## src/rtl/dmux_pkg.sv

```systemverilog
// rtl/dmux_pkg.sv - shared constants and FSM state type for the demux dispatch controller
package dmux_pkg;
  localparam int N_OUT = 8;
  localparam int SEL_W = 3;
  localparam int CNT_W = 8;

  typedef enum logic [1:0] {
    IDLE = 2'd0,
    ARB  = 2'd1,
    XFER = 2'd2
  } state_t;
endpackage

```

## src/rtl/rr_pick.sv

```systemverilog
// rtl/rr_pick.sv - rotating priority encoder: first set mask bit after ptr, modulo N_OUT
module rr_pick
  import dmux_pkg::*;
(
  input  logic [N_OUT-1:0] mask,
  input  logic [SEL_W-1:0] ptr,
  output logic [SEL_W-1:0] grant,
  output logic             any
);

  logic [SEL_W-1:0] idx;

  // Walk offsets from farthest to nearest so the nearest set bit after ptr wins.
  always_comb begin
    grant = '0;
    idx   = '0;
    any   = |mask;
    for (int i = N_OUT; i >= 1; i--) begin
      idx = ptr + SEL_W'(i);
      if (mask[idx]) begin
        grant = idx;
      end
    end
  end

endmodule

```

## src/rtl/dmux_dispatch_ctrl.sv

```systemverilog
// rtl/dmux_dispatch_ctrl.sv - round-robin burst dispatcher driving the 1-to-8 demux select
module dmux_dispatch_ctrl
  import dmux_pkg::*;
#(
  parameter int DW    = 8,
  parameter int BURST = 4
) (
  input  logic             clk,
  input  logic             rst_n,
  input  logic             in_valid,
  input  logic [DW-1:0]    in_data,
  input  logic             in_last,
  output logic             in_ready,
  input  logic [N_OUT-1:0] ch_mask,
  input  logic [N_OUT-1:0] out_ready,
  output logic [N_OUT-1:0] out_valid,
  output logic [DW-1:0]    out_data,
  output logic [SEL_W-1:0] sel,
  output logic             busy
);

  localparam logic [CNT_W-1:0] LAST_BEAT = CNT_W'(BURST - 1);
  localparam logic [CNT_W-1:0] CNT_MAX   = '1;

  state_t           state_q, state_d;
  logic [SEL_W-1:0] ptr_q, ptr_d;
  logic [SEL_W-1:0] sel_q, sel_d;
  logic [CNT_W-1:0] beat_cnt_q, beat_cnt_d;

  logic [SEL_W-1:0] grant;
  logic             grant_any;
  logic             ch_ok;
  logic             hs;

  rr_pick u_rr_pick (
    .mask  (ch_mask),
    .ptr   (ptr_q),
    .grant (grant),
    .any   (grant_any)
  );

  always_ff @(posedge clk) begin
    if (!rst_n) begin
      state_q    <= IDLE;
      ptr_q      <= SEL_W'(N_OUT - 1);
      sel_q      <= '0;
      beat_cnt_q <= '0;
    end else begin
      state_q    <= state_d;
      ptr_q      <= ptr_d;
      sel_q      <= sel_d;
      beat_cnt_q <= beat_cnt_d;
    end
  end

  always_comb begin
    state_d    = state_q;
    ptr_d      = ptr_q;
    sel_d      = sel_q;
    beat_cnt_d = beat_cnt_q;
    in_ready   = 1'b0;
    out_valid  = '0;
    ch_ok      = ch_mask[sel_q];
    hs         = 1'b0;

    unique case (state_q)
      IDLE: begin
        if (in_valid && (|ch_mask)) begin
          state_d = ARB;
        end
      end

      ARB: begin
        if (grant_any) begin
          sel_d      = grant;
          ptr_d      = grant;
          beat_cnt_d = '0;
          state_d    = XFER;
        end else begin
          state_d = IDLE;
        end
      end

      XFER: begin
        // Clearing the granted channel's enable blocks the beat in the same cycle.
        out_valid[sel_q] = in_valid & ch_ok;
        in_ready         = out_ready[sel_q] & ch_ok;
        hs               = in_valid & in_ready;
        if (!ch_ok) begin
          beat_cnt_d = '0;
          state_d    = ARB;
        end else if (hs) begin
          if (beat_cnt_q != CNT_MAX) begin
            beat_cnt_d = beat_cnt_q + 1'b1;
          end
          if (in_last || (beat_cnt_q == LAST_BEAT)) begin
            state_d = ARB;
          end
        end
      end

      default: begin
        state_d = IDLE;
      end
    endcase
  end

  assign out_data = in_data;
  assign sel      = sel_q;
  assign busy     = (state_q != IDLE);

endmodule

```

## config.mk

```make
export PLATFORM = asap7
export DESIGN_NAME = dmux_dispatch_ctrl
export DESIGN_NICKNAME = d
export VERILOG_FILES = /design/src/rtl/dmux_pkg.sv /design/src/rtl/rr_pick.sv /design/src/rtl/dmux_dispatch_ctrl.sv
export SDC_FILE = /design/constraint.sdc
export NUM_CORES = 1
export LEC_CHECK = 0
export BUFFER_PORTS_ARGS = -buffer_cell BUFx2_ASAP7_75t_R
export CAP_MARGIN = 20
export CORE_ASPECT_RATIO = 0.8
export CORE_MARGIN = 2.5
export CORE_UTILIZATION = 25
export CORNER = TC
export CTS_CLUSTER_DIAMETER = 15
export DETAILED_ROUTE_END_ITERATION = 16
export PLACE_DENSITY = 0.53
export SYNTH_ARGS = -nofsm -noshare
export SYNTH_HDL_FRONTEND = slang
export SYNTH_HIERARCHICAL = 1
export SYNTH_MINIMUM_KEEP_SIZE = 0
export SYNTH_SLANG_ARGS = --single-unit
```

## constraint.sdc

```tcl
# times in ps, capacitances in fF
create_clock -name clk -period 610 [get_ports clk]
set_input_delay 91.5 -clock clk [delete_from_list [all_inputs] [get_ports clk]]
set_output_delay 91.5 -clock clk [all_outputs]
set_load 0.5 [all_outputs]
```

; ---- Word level (Yosys, flattened, before mapping)
; Cells that the tools add are included.
[totals]
inputBits = 28
wordCells = 88
output_inout_bits = 21
register_bits = 16
[op_classes]
magnitude_cmp = 10
n_eq_ne = 9
n_mux = 43
n_addsub = 8
bitwise = 4
reduce_logical = 10
[ops]
columns = op, n
row1 = 2-to-1 mux 8 bit, 5
row2 = "less-than comparator 3 x 4 -> 1 bit, second input constant", 9
row3 = binary-select mux 1 bit (select 3 bit), 10
row4 = 2-to-1 mux 3 bit, 8
row5 = case mux 8 bit (2 select lines), 1
row6 = "adder 3 bit, second input constant", 4
row7 = 2-to-1 mux 1 bit, 12
row8 = 2-to-1 mux 2 bit, 5
row9 = "inequality test 3 bit, second input constant", 3
row10 = "adder 8 x 1 -> 8 bit, second input constant", 1
row11 = AND 8 bit, 1
row12 = "== test 8 x 2 -> 1 bit, second input constant", 1
row13 = "inequality test 8 bit, second input constant", 1
row14 = OR reduction 8 bit, 1
row15 = "adder 3 x 2 -> 3 bit, second input constant", 2
row16 = case mux 2 bit (3 select lines), 1
row17 = "inequality test 2 bit, second input constant", 2
row18 = AND reduction 4 bit, 1
row19 = nonzero test 2 bit, 2
row20 = "adder 3 x 1 -> 3 bit, second input constant", 1
row21 = AND 1 bit, 3
row22 = demux 1 bit (select 3 bit), 1
row23 = "greater-or-equal comparator 3 x 1 -> 1 bit, second input constant", 1
row24 = AND reduction 3 bit, 1
row25 = other kinds (6), 7

; ---- Depth between registers and ports, before layout
; Gate-level depths: netlist of run 1.
[logic_depth]
ltp_word = 10
depth_mapped = 13
depth_no_buf = 11

; ---- Cells and area by module
; Netlist of run 1, hierarchy kept.
[by_module_without_submodules]
columns = mod, cells_per_inst, instances, seq_area_each_um2, area_per_inst_um2
row1 = dmux_dispatch_ctrl, 163, 1, 4.666, 18.108
row2 = rr_pick, 116, 1, 0.000, 12.787

; ---- Worst setup path after synthesis of run 1
; No wires, ideal clock.
[synth_timing]
path_type = reg-to-reg
start = register ptr_q[1]
end = register ptr_q[1]
arrival_ps = 344.4
period_less_slack_ps = 365.4
setup_slack_ps = 244.6
path_stages_with_launch = 14
setup_time_ps = 21.0
required_time_ps = 589.0
path_buffers = 3
path_cell_list = DFFHQNx1 > INVx1 > BUFx6f > BUFx12f > BUFx3 > OA211x2 > OR3x1 > AOI211x1 > OA21x2 > OA31x2 > OA211x2 > NOR2x1 > AO21x1 > NAND2x1
[synth_between]
elab_chain_cells = 10
word_cells_on_any_way = 31
classes_between = add/sub: 7 / mux: 24
[synth_lines]
columns = element, line_no
row1 = from (decl), dmux_dispatch_ctrl.sv:26  ; logic [SEL_W-1:0] ptr_q, ptr_d;
row2 = from (signal assigned), dmux_dispatch_ctrl.sv:45  ; ptr_q <= SEL_W'(N_OUT - 1);
row3 = from (signal assigned), dmux_dispatch_ctrl.sv:50  ; ptr_q <= ptr_d;
row4 = adder 3 bit / binary-select mux 1 bit (select 3 bit) (equally long branches), "rr_pick.sv:19, rr_pick.sv:20"
row5 = binary-select mux 1 bit (select 3 bit) / 2-to-1 mux 1 bit (equally long branches), rr_pick.sv:20  ; if (mask[idx]) begin
row6 = 2-to-1 mux 1 bit (not written as such) / 2-to-1 mux 3 bit (equally long branches), rr_pick.sv:20
row7 = 2-to-1 mux 3 bit (6 in a row), rr_pick.sv:20
row8 = 2-to-1 mux 3 bit (*), rr_pick.sv:20
row9 = named net grant[1], dmux_dispatch_ctrl.sv:30  ; logic [SEL_W-1:0] grant;
; The timed path passes the listed nets; every way through them passes the cells marked *. The select of a mux whose other input is x is not followed.
; A chain may end at the register's enable or synchronous reset.

; ---- Final worst setup path of run 1
[layout_timing]
start = register sel_q[0], in the netlist sel[0]
end = output out_valid[3]
[layout_between]
elab_chain_cells = 6
word_cells_on_any_way = 10
classes_between = order compare: 2 / mux: 5 / bitwise: 2 / reduce/logical: 1
[layout_lines]
columns = element, line_no
row1 = from (decl), dmux_dispatch_ctrl.sv:27  ; logic [SEL_W-1:0] sel_q, sel_d;
row2 = from (signal assigned), dmux_dispatch_ctrl.sv:51  ; sel_q <= sel_d;
row3 = less-than comparator 3 x 4 -> 1 bit (not written as such) / greater-or-equal comparator 3 x 1 -> 1 bit (equally long branches), dmux_dispatch_ctrl.sv:86  ; out_valid[sel_q] = in_valid & ch_ok;
row4 = logical AND 1 bit (not written as such), dmux_dispatch_ctrl.sv:86
row5 = 2-to-1 mux 1 bit (not written as such), dmux_dispatch_ctrl.sv:86
row6 = demux 1 bit (select 3 bit), dmux_dispatch_ctrl.sv:86
row7 = AND 8 bit (no line) (*), n/a
row8 = 2-to-1 mux 8 bit (*), dmux_dispatch_ctrl.sv:66  ; unique case (state_q)
row9 = to (decl), dmux_dispatch_ctrl.sv:16  ; output logic [N_OUT-1:0] out_valid,
; Mark *: on every way between the ends. The rest lies on a longest branch, timed or not. The select of a mux whose other input is x is not followed.

==> reports/metrics.cfg, run 1 <==
[clock_tree]
clockBufferDepth=2
cts.htree.levels=1
clock-sinks=16
insertion_delay_ps=52
cts_made_buffers=3
hold_buffers=0
cts_root_buf=BUFx4
cts_resized=0
cts_tree=done
clk_pin_slew_ps=20
post-cts-setup-buffers=0

[global_routing]
grt_max_degree=24
overflow=0
grt_pass1_wl_um=1160
track_usage_pct=3.33
grt_pass1_vias=2281

[sta]
hold_viol=0
finClkSkew_ps=3.65
slew_violations=0
tns_ps=0
post-route-period-util_pct=81.4
max_slew_margin_pct=48.7
finalSetupViolCount=0
clock.fmax_mhz=2010
rsz0062_at_grt=false
tightest_slew_ps=164
fin_crit_ps=497

[layout]
multiInputGateArea_um2=22.7
final_cell_mix=BUFx2, INVx1, OA211x2
syn2layout_area_growth_pct=8.97
nets=322
fill_cells=581
layoutNonFillerInstCount=365
antenna_cells=0
final_common_cell=BUFx2
drive_gt1_share_pct=40.3
register_area_um2=4.67

[power]
irDropWorstVdd_mv=1.70
p_per_area_mw_per_mm2=7460
total_power_uw=251
leakagePower_uw=0.0281

[logic_synthesis]
synth-async-reset-ratio_pct=0
postSynthAreaPerCell_um2=0.111
yosys.area_share.adder_pct=0
synthSimpleGateAreaFrac_pct=37.7
syn_area_um2=30.9
synth_compound_area_share_pct=32.6
yosysWarnings=33
synth_ff_type=DFFHQNx1
synth-seq-cells=16
syn_nets=307
synth_comb_area_leader=simple AND/OR/NAND/NOR gates
yosysUniqueCellTypes=40
synth_xor_area_share_pct=3.11
syn-instance-count=279
yosysSeqAreaShare_pct=15.1

[critical_path]
worstSetupPathType=flip-flop to primary output
worstPathRequired_ps=519
cp-end-kind=primary output
cp_cell_sequence=INVx1 > AO21x1 > AO22x1 > OA21x2 > AND4x1 > BUFx2
worstSetupStartpointType=flip-flop
max_stage_delay_ps=104
crit_buf_inv=2
slowest_stage=DFFHQNx1
critical_path.max_fanout=18
arrival_ps=405
critPathTopFamily=compound AO/OA/AOI/OAI gates

[floorplan]
rows=36
initial_utilization_pct=25.7
ios=49
die_w_um=17.4
die_area_um2=260
core_um2=120
die_h_um=14.9

[routing]
drc=0
drt_wl_total_um=752
via_count=2575
first_iter_violations=85
viasPerCell=7.05
drt_first_pass_iters=4
wire_per_inst_um=2.06
detail-route-antenna-nets=0

[placement]
port-buffer-count=32
dp_hpwl_um=605
gp_congestion=0.563
dp_cells=361

[worst_hold_path]
min_path_type=flip-flop to flip-flop

[outcome]
status=complete, no violations

[job]
maxCapViolCount=0

layer usage:
layer	routed length, µm	up-vias	GRT usage [%]	part of all wire [%]
M2	336	1377	8.15	45
M6	0	0	0	0
M1	-	1041	-	-
M4	40	42	0.467	5.3
M3	344	115	6.35	46
M5	31	0	1.12	4.1
M7	0	-	0	0
cells in the mapped netlist (6+ instances only):
cell | n | area, µm²
AOI211x1 | 6 | 1.05
OA211x2 | 25 | 2.92
NOR2x1 | 10 | 0.875
AO21x1 | 11 | 0.962
OR3x1 | 22 | 1.92
AND4x1 | 14 | 1.43
NAND2x1 | 24 | 2.10
INVx1 | 30 | 1.31
DFFHQNx1 | 16 | 4.67
BUFx2 | 15 | 1.09
AND2x2 | 14 | 1.22
AND3x1 | 9 | 0.787
OAI21x1 | 6 | 0.700
NOR3x1 | 7 | 1.12
OA21x2 | 11 | 1.12
final cells by class:
class,count,share of cell area (%)
clock buffer,4,1.26
inverter,31,4.11
tap,72,6.24
multi-input combinational,209,67.3
timing repair buffer,33,7.19
sequential,16,13.9
where the power goes:
part           internal (µW)  total (µW)  switching [µW]
registers               36.3        40.4            4.11
clock network           11.9        22.7            10.8
logic                   89.1         188            98.8
total                    137         251             114
state kept, by name, indices dropped and copies added, names as in the netlist:
signal and cells:
beat_cnt_q 8, ptr_q 3, sel 3, state_q 2
logic make-up after synthesis:
logic type	Yosys count
AOI/OAI and AO/OA	83
and+or+nand+nor	120
xor gates and xnor gates	6
DFF	16
buffers and inverters	54
per-stage QoR:
step           hold WS, ps  util [%]  setup WS [ps]  instance area [µm²]
4_1_cts               65.5      28.0            110                 33.7
5_1_grt               67.2      28.0           89.9                 33.7
6_report              65.4      28.0            113                 33.7
2_1_floorplan         63.2         -            245                 30.9
3_5_place_dp          65.0      27.7            151                 33.2
3_3_place_gp          64.9      27.7            154                 33.2
worst reg2reg max path, stage delays in order, from the launching register on:
cell	delay (ps)
DFFHQNx1	55
INVx1	79
BUFx3	59
NAND2x1	16
OA211x2	41
OR3x2	44
AND2x4	26
OA211x2	38
OA31x2	24
OA211x2	32
NOR2x1	16
AO21x1	23
NAND2x1	9
worst paths after layout:
path | from | to | slack [ps] | depth (start not counted)
hold reg to reg | ptr_q[1] | ptr_q[1] | 65 | 2
setup / recovery | sel[0] | out_valid[3] | 113 | 6
setup reg to reg | ptr_q[1] | ptr_q[1] | 146 | 12
hold / removal | ptr_q[1] | ptr_q[1] | 65 | 2
No activity file was read; power rests on OpenSTA's default activity.
==> inputs of run 2 (changes only) <==
--- a/config.mk
+++ b/config.mk
@@ -13,7 +13,7 @@
 export CORNER = TC
 export CTS_CLUSTER_DIAMETER = 15
 export DETAILED_ROUTE_END_ITERATION = 16
-export PLACE_DENSITY = 0.53
+export PLACE_DENSITY = 0.55
 export SYNTH_ARGS = -nofsm -noshare
 export SYNTH_HDL_FRONTEND = slang
 export SYNTH_HIERARCHICAL = 1
==> constraint.sdc (replaced) <==
# times in ps, capacitances in fF
create_clock -name clk -period 435 [get_ports clk]
set_input_delay 65.25 -clock clk [delete_from_list [all_inputs] [get_ports clk]]
set_output_delay 65.25 -clock clk [all_outputs]
set_load 0.5 [all_outputs]
==> run 2 against run 1 <==
Against the previous run:
- design area up 1.2%
- wire length up 0.93%
- count of clock-buffer cells in the layout unchanged
- utilization up 0.34 points
- worst setup slack worse by 77 ps
- critical endpoint is now ptr_q[1]
- total power up 42%
- critical path type is now flip-flop to flip-flop
- sequential power up 35%
- sequential cell count unchanged
==> reports/metrics.cfg, run 2 (synthesis gave the netlist of run 1 again) <==
[layout]
syn2layout_area_growth_pct=10.3  ; was 8.97%
final_cell_mix=BUFx2, INVx1, OA211x2  ; unchanged
final_area_um2=34.1  ; was 33.7 µm²
largest_reg_flops=8  ; unchanged
nets=326  ; was 322
final_common_cell=BUFx2  ; unchanged
regMostFlops=beat_cnt_q  ; unchanged
antenna_cells=0  ; unchanged
drive_gt1_share_pct=41.1  ; was 40.3%
layoutNonFillerInstCount=369  ; was 365

[power]
p_per_area_mw_per_mm2=10500  ; was 7460 mW/mm²
leakagePower_uw=0.0289  ; was 0.0281 µW
irDropWorstVdd_mv=2.25  ; was 1.70 mV

[critical_path]
arrival_ps=447  ; was 405 ps
reg2reg_setup_slack_ps=36  ; was 146 ps
worstSetupPathType=flip-flop to flip-flop  ; was flip-flop to primary output
cp-end-kind=flip-flop  ; was primary output
worstSetupStartpointType=flip-flop  ; unchanged
regToRegStartpoint=ptr_q[0]  ; was ptr_q[1]
reg2regPathDepth=11  ; was 12
worstPathRequired_ps=484  ; was 519 ps
r2r_end=ptr_q[1]  ; unchanged
critical_path.max_fanout=12  ; was 18

[clock_tree]
cts_tree=done  ; unchanged
clk_pin_slew_ps=21  ; was 20 ps
cts_resized=0  ; unchanged
post-cts-setup-buffers=0  ; unchanged
clockBufferDepth=2  ; unchanged
clock-sinks=16  ; unchanged
cts.htree.levels=1  ; unchanged
hold_buffers=0  ; unchanged
cts_made_buffers=3  ; unchanged
insertion_delay_ps=51  ; was 52 ps
cts_root_buf=BUFx4  ; unchanged

[placement]
gp_congestion=0.578  ; was 0.563
dp_hpwl_um=611  ; was 605 µm
dp_cells=365  ; was 361
place_area_um2=33.7  ; was 33.2 µm²
pre_cts_slack_ps=38.8  ; was 151 ps
port-buffer-count=32  ; unchanged

[worst_hold_path]
min_delay_path_depth=2  ; unchanged
min_path_type=primary input to flip-flop  ; was flip-flop to flip-flop
worstHoldStart=rst_n  ; was ptr_q[1]
min_to=ptr_q[1]  ; unchanged

[sta]
clock.fmax_mhz=2510
finClkSkew_ps=2.68  ; was 3.65 ps
whs_ps=52.5  ; was 65.4 ps
hold_viol=0  ; unchanged
tightest_slew_ps=90.9  ; was 164 ps
post-route-period-util_pct=91.6
rsz0062_at_grt=false  ; unchanged
max_slew_margin_pct=71.6  ; was 48.7%
slew_violations=0  ; unchanged
finalSetupViolCount=0  ; unchanged
tns_ps=0  ; unchanged
fin_crit_ps=399
worst_slack_ps=36.4  ; was 113 ps

[floorplan]
initial_utilization_pct=25.7  ; unchanged
core_um2=120  ; unchanged
rows=36  ; unchanged
ios=49  ; unchanged
die_h_um=14.9  ; unchanged
die_w_um=17.4  ; unchanged
die_area_um2=260  ; unchanged

[job]
maxCapViolCount=0  ; unchanged

[routing]
first_iter_violations=117  ; was 85
drc=0  ; unchanged
drt_first_pass_iters=3  ; was 4
wire_per_inst_um=2.06  ; about the same
detail-route-antenna-nets=0  ; unchanged
drt_wl_total_um=759  ; was 752 µm
viasPerCell=7.24  ; was 7.05
via_count=2673  ; was 2575

[outcome]
status=complete, no violations  ; unchanged

[global_routing]
overflow=0  ; unchanged
grt_pass1_wl_um=1200  ; was 1160 µm
grt_max_degree=27  ; was 24
grt_pass1_vias=2357  ; was 2281
track_usage_pct=3.46  ; was 3.33%

-- run 2: layout make-up --
cell class | count | area [µm²]
Multi-Input combinational cell | 209 | 22.7
Sequential cell | 16 | 4.67
Clock buffer | 4 | 0.423
Timing Repair Buffer | 37 | 2.83
Fill cell | 580 | 86.1
Inverter | 31 | 1.39
Tap cell | 72 | 2.10
-- run 2: critical path: stages (launching register included) --
cell and delay [ps]:
DFFHQNx1 55, INVx1 44, INVx3 31, OA211x2 52, OR3x1 44, AND2x4 28, OA211x2 37, OA31x2 24
OA211x2 32, NOR2x1 16, AO21x1 22, NAND2x1 9
-- run 2: how the worst max path moves through the flow --
stage / start / end / slack (ps) / depth (start not counted)
2_1_floorplan: ptr_q[1] / ptr_q[1] / 70 / 13
3_3_place_gp: ptr_q[0] / ptr_q[1] / 42 / 11
3_5_place_dp: ptr_q[0] / ptr_q[1] / 39 / 11
4_1_cts: ptr_q[0] / ptr_q[1] / 37 / 11
5_1_grt: ptr_q[0] / ptr_q[1] / 22 / 11
6_report: ptr_q[0] / ptr_q[1] / 36 / 11
-- run 2: metal layers --
metal  share of wire, %  routed length (µm)  GRT usage [%]
M7                    0                   0              0
M5                  5.4                  41           1.38
M3                   43                 327           6.04
M2                   45                 343           8.86
M6                    0                   0              0
M4                  6.2                  47          0.573
-- run 2: power by group --
group	internal, µW	total, µW	switching, µW
sequential	50.9	54.5	3.59
combinational	129	271	142
clock	16.7	31.7	15.0
total	196	357	161
-- run 2: metrics by stage --
step,util (%),power [µW]
finish,28.3,357
CTS,28.3,357
detailed placement,28.0,327
global placement,28.0,327
global route,28.3,373
floorplan,-,308
==> inputs of run 3 (changes only) <==
==> constraint.sdc (replaced) <==
# times in ps, capacitances in fF
create_clock -name clk -period 435 [get_ports clk]
set_input_delay 65.25 -clock clk [delete_from_list [all_inputs] [get_ports clk]]
set_output_delay 65.25 -clock clk [all_outputs]
set_load 10 [all_outputs]
==> run 3 against run 2 <==
Against the previous run:
- count of clock-buffer cells in the layout did not move
- highest routed layer unchanged
- critical path depth fell by 5
- design area rose by 0.26%
==> reports/metrics.cfg, run 3 (synthesis gave the netlist of run 1 again) <==
[critical_path]
worstSetupStartpointType=flip-flop  ; unchanged
cp_cell_sequence=INVx1 > AND2x2 > AO22x1 > OA21x2 > AND4x1 > BUFx2  ; was INVx1 > INVx3 > OA211x2 > OR3x1 > AND2x4 > OA211x2 > OA31x2 > OA211x2 > NOR2x1 > AO21x1 > NAND2x1
max_stage_delay_ps=69  ; was 55 ps
arrival_ps=337  ; was 447 ps
cp-end-kind=primary output  ; was flip-flop
critical_path.max_fanout=18  ; was 12
slowest_stage=DFFHQNx1  ; unchanged
worstSetupPathType=flip-flop to primary output  ; was flip-flop to flip-flop
worstPathRequired_ps=370  ; was 484 ps

[floorplan]
initial_utilization_pct=25.7  ; unchanged
die_area_um2=260  ; unchanged
die_w_um=17.4  ; unchanged
ios=49  ; unchanged
die_h_um=14.9  ; unchanged
rows=36  ; unchanged
core_um2=120  ; unchanged

[routing]
dr_wl_m3_um=326  ; was 327 µm
via_count=2558  ; was 2673
drt_first_pass_iters=3  ; unchanged
wl_m4_um=41  ; was 47 µm
drc=0  ; unchanged
first_iter_violations=86  ; was 117
viasPerCell=6.91  ; was 7.24
drt_wl_total_um=756  ; was 759 µm
detail-route-antenna-nets=0  ; unchanged
wire_per_inst_um=2.04  ; was 2.06 µm
wl_m2_um=349  ; was 343 µm

[sta]
fin_crit_ps=403  ; was 399 ps
post-route-period-util_pct=92.6  ; was 91.6%
tightest_slew_ps=83.0  ; was 90.9 ps
max_slew_margin_pct=74.1  ; was 71.6%
tns_ps=0  ; unchanged
finClkSkew_ps=2.58  ; was 2.68 ps
clock.fmax_mhz=2480  ; was 2510 MHz
hold_viol=0  ; unchanged
finalSetupViolCount=0  ; unchanged
slew_violations=0  ; unchanged
rsz0062_at_grt=false  ; unchanged

[global_routing]
overflow=0  ; unchanged
grt_pass1_wl_um=1190  ; was 1200 µm
track_usage_pct=3.45  ; was 3.46%
grt_pass1_vias=2335  ; was 2357
grt_max_degree=27  ; unchanged

[clock_tree]
cts_made_buffers=3  ; unchanged
hold_buffers=0  ; unchanged
cts.htree.levels=1  ; unchanged
cts_tree=done  ; unchanged
insertion_delay_ps=52  ; was 51 ps
post-cts-setup-buffers=0  ; unchanged
clock-sinks=16  ; unchanged
clockBufferDepth=2  ; unchanged
clk_pin_slew_ps=21  ; about the same
cts_resized=0  ; unchanged
cts_root_buf=BUFx4  ; unchanged

[power]
comb_power_share_pct=76.1  ; was 75.9%
power.internal_uw=197  ; was 196 µW
clkPwrFrac_pct=8.8  ; was 8.9%
irDropWorstVdd_mv=2.29  ; was 2.25 mV
power_switching_uw=168  ; was 161 µW
total_power_uw=365  ; was 357 µW
leakagePower_uw=0.0291  ; was 0.0289 µW
p_per_area_mw_per_mm2=10700  ; was 10500 mW/mm²
pwr-share-seq_pct=15.0  ; was 15.3%
switching_share_pct=46.1  ; was 45.0%

[layout]
antenna_cells=0  ; unchanged
nets=327  ; was 326
regMostFlops=beat_cnt_q  ; unchanged
syn2layout_area_growth_pct=10.6  ; was 10.3%
final_common_cell=BUFx2  ; unchanged
largest_reg_flops=8  ; unchanged
final_cell_mix=BUFx2, INVx1, OA211x2  ; unchanged
multiInputGateArea_um2=22.7  ; unchanged
register_area_um2=4.67  ; unchanged
fill_cells=563  ; was 580
final_area_um2=34.2  ; was 34.1 µm²
drive_gt1_share_pct=41.3  ; was 41.1%

[job]
maxCapViolCount=0  ; unchanged

[placement]
gp_congestion=0.575  ; was 0.578
place_area_um2=33.7  ; about the same
dp_hpwl_um=611  ; about the same
port-buffer-count=32  ; unchanged

[outcome]
status=complete, no violations  ; unchanged

[worst_hold_path]
min_path_type=primary input to flip-flop  ; unchanged

==> run 3: cell count changes in the layout (fill, tap and decap cells not counted) <==
cell and delta:
BUFx3 +1
==> run 3: power groups by stage <==
stage	logic, µW	registers [µW]	clock network (µW)
finish	278	54.9	32.3
global route	292	55.4	33.8
CTS	278	55.0	32.8
detailed placement	278	56.9	0
global placement	279	56.9	0
floorplan	264	56.5	0
==> run 3: area by class of cell <==
| type | instances | area share (%) |
|---|---|---|
| Clock buffer | 4 | 1.24 |
| Inverter | 31 | 4.05 |
| Multi-Input combinational cell | 209 | 66.4 |
| Sequential cell | 16 | 13.7 |
| Tap cell | 72 | 6.15 |
| Timing Repair Buffer | 38 | 8.54 |
==> run 3: worst max-delay path: cells and delay by family (launching register included) <==
kind            cells  cell delay [ps]
simple gates        2               68
compound gates      2               87
buf+inv             2               58
flops               1               69
==> run 3: worst paths after layout <==
check / startpoint / end / slack [ps] / cells after the start
worst max-delay path: sel[1] / out_valid[2] / 32 / 6
worst min-delay path: rst_n / ptr_q[1] / 53 / 2
worst max register to register: ptr_q[1] / ptr_q[1] / 39 / 12
worst min register to register: ptr_q[0] / ptr_q[0] / 65 / 2
==> run 3: metal layers <==
metal  global-route usage [%]  share of wire (%)  vias up
M7                          0                  0        -
M6                          0                  0        0
M5                       1.34                5.2        0
M4                      0.633                5.4       38
M3                       6.13                 43      109
M2                       8.67                 46     1360
M1                          -                  -     1051
==> run 3: metrics by stage <==
stage	setup WS (ps)	hold WS [ps]	util, %	cells
after floorplan	36.6	63.2	-	279
after global placement	43.3	65.1	28.1	366
after detailed placement	41.9	65.3	28.1	366
after CTS	32.4	51.1	28.4	370
after global routing	18.7	54.2	28.4	370
final	32.3	52.8	28.4	370
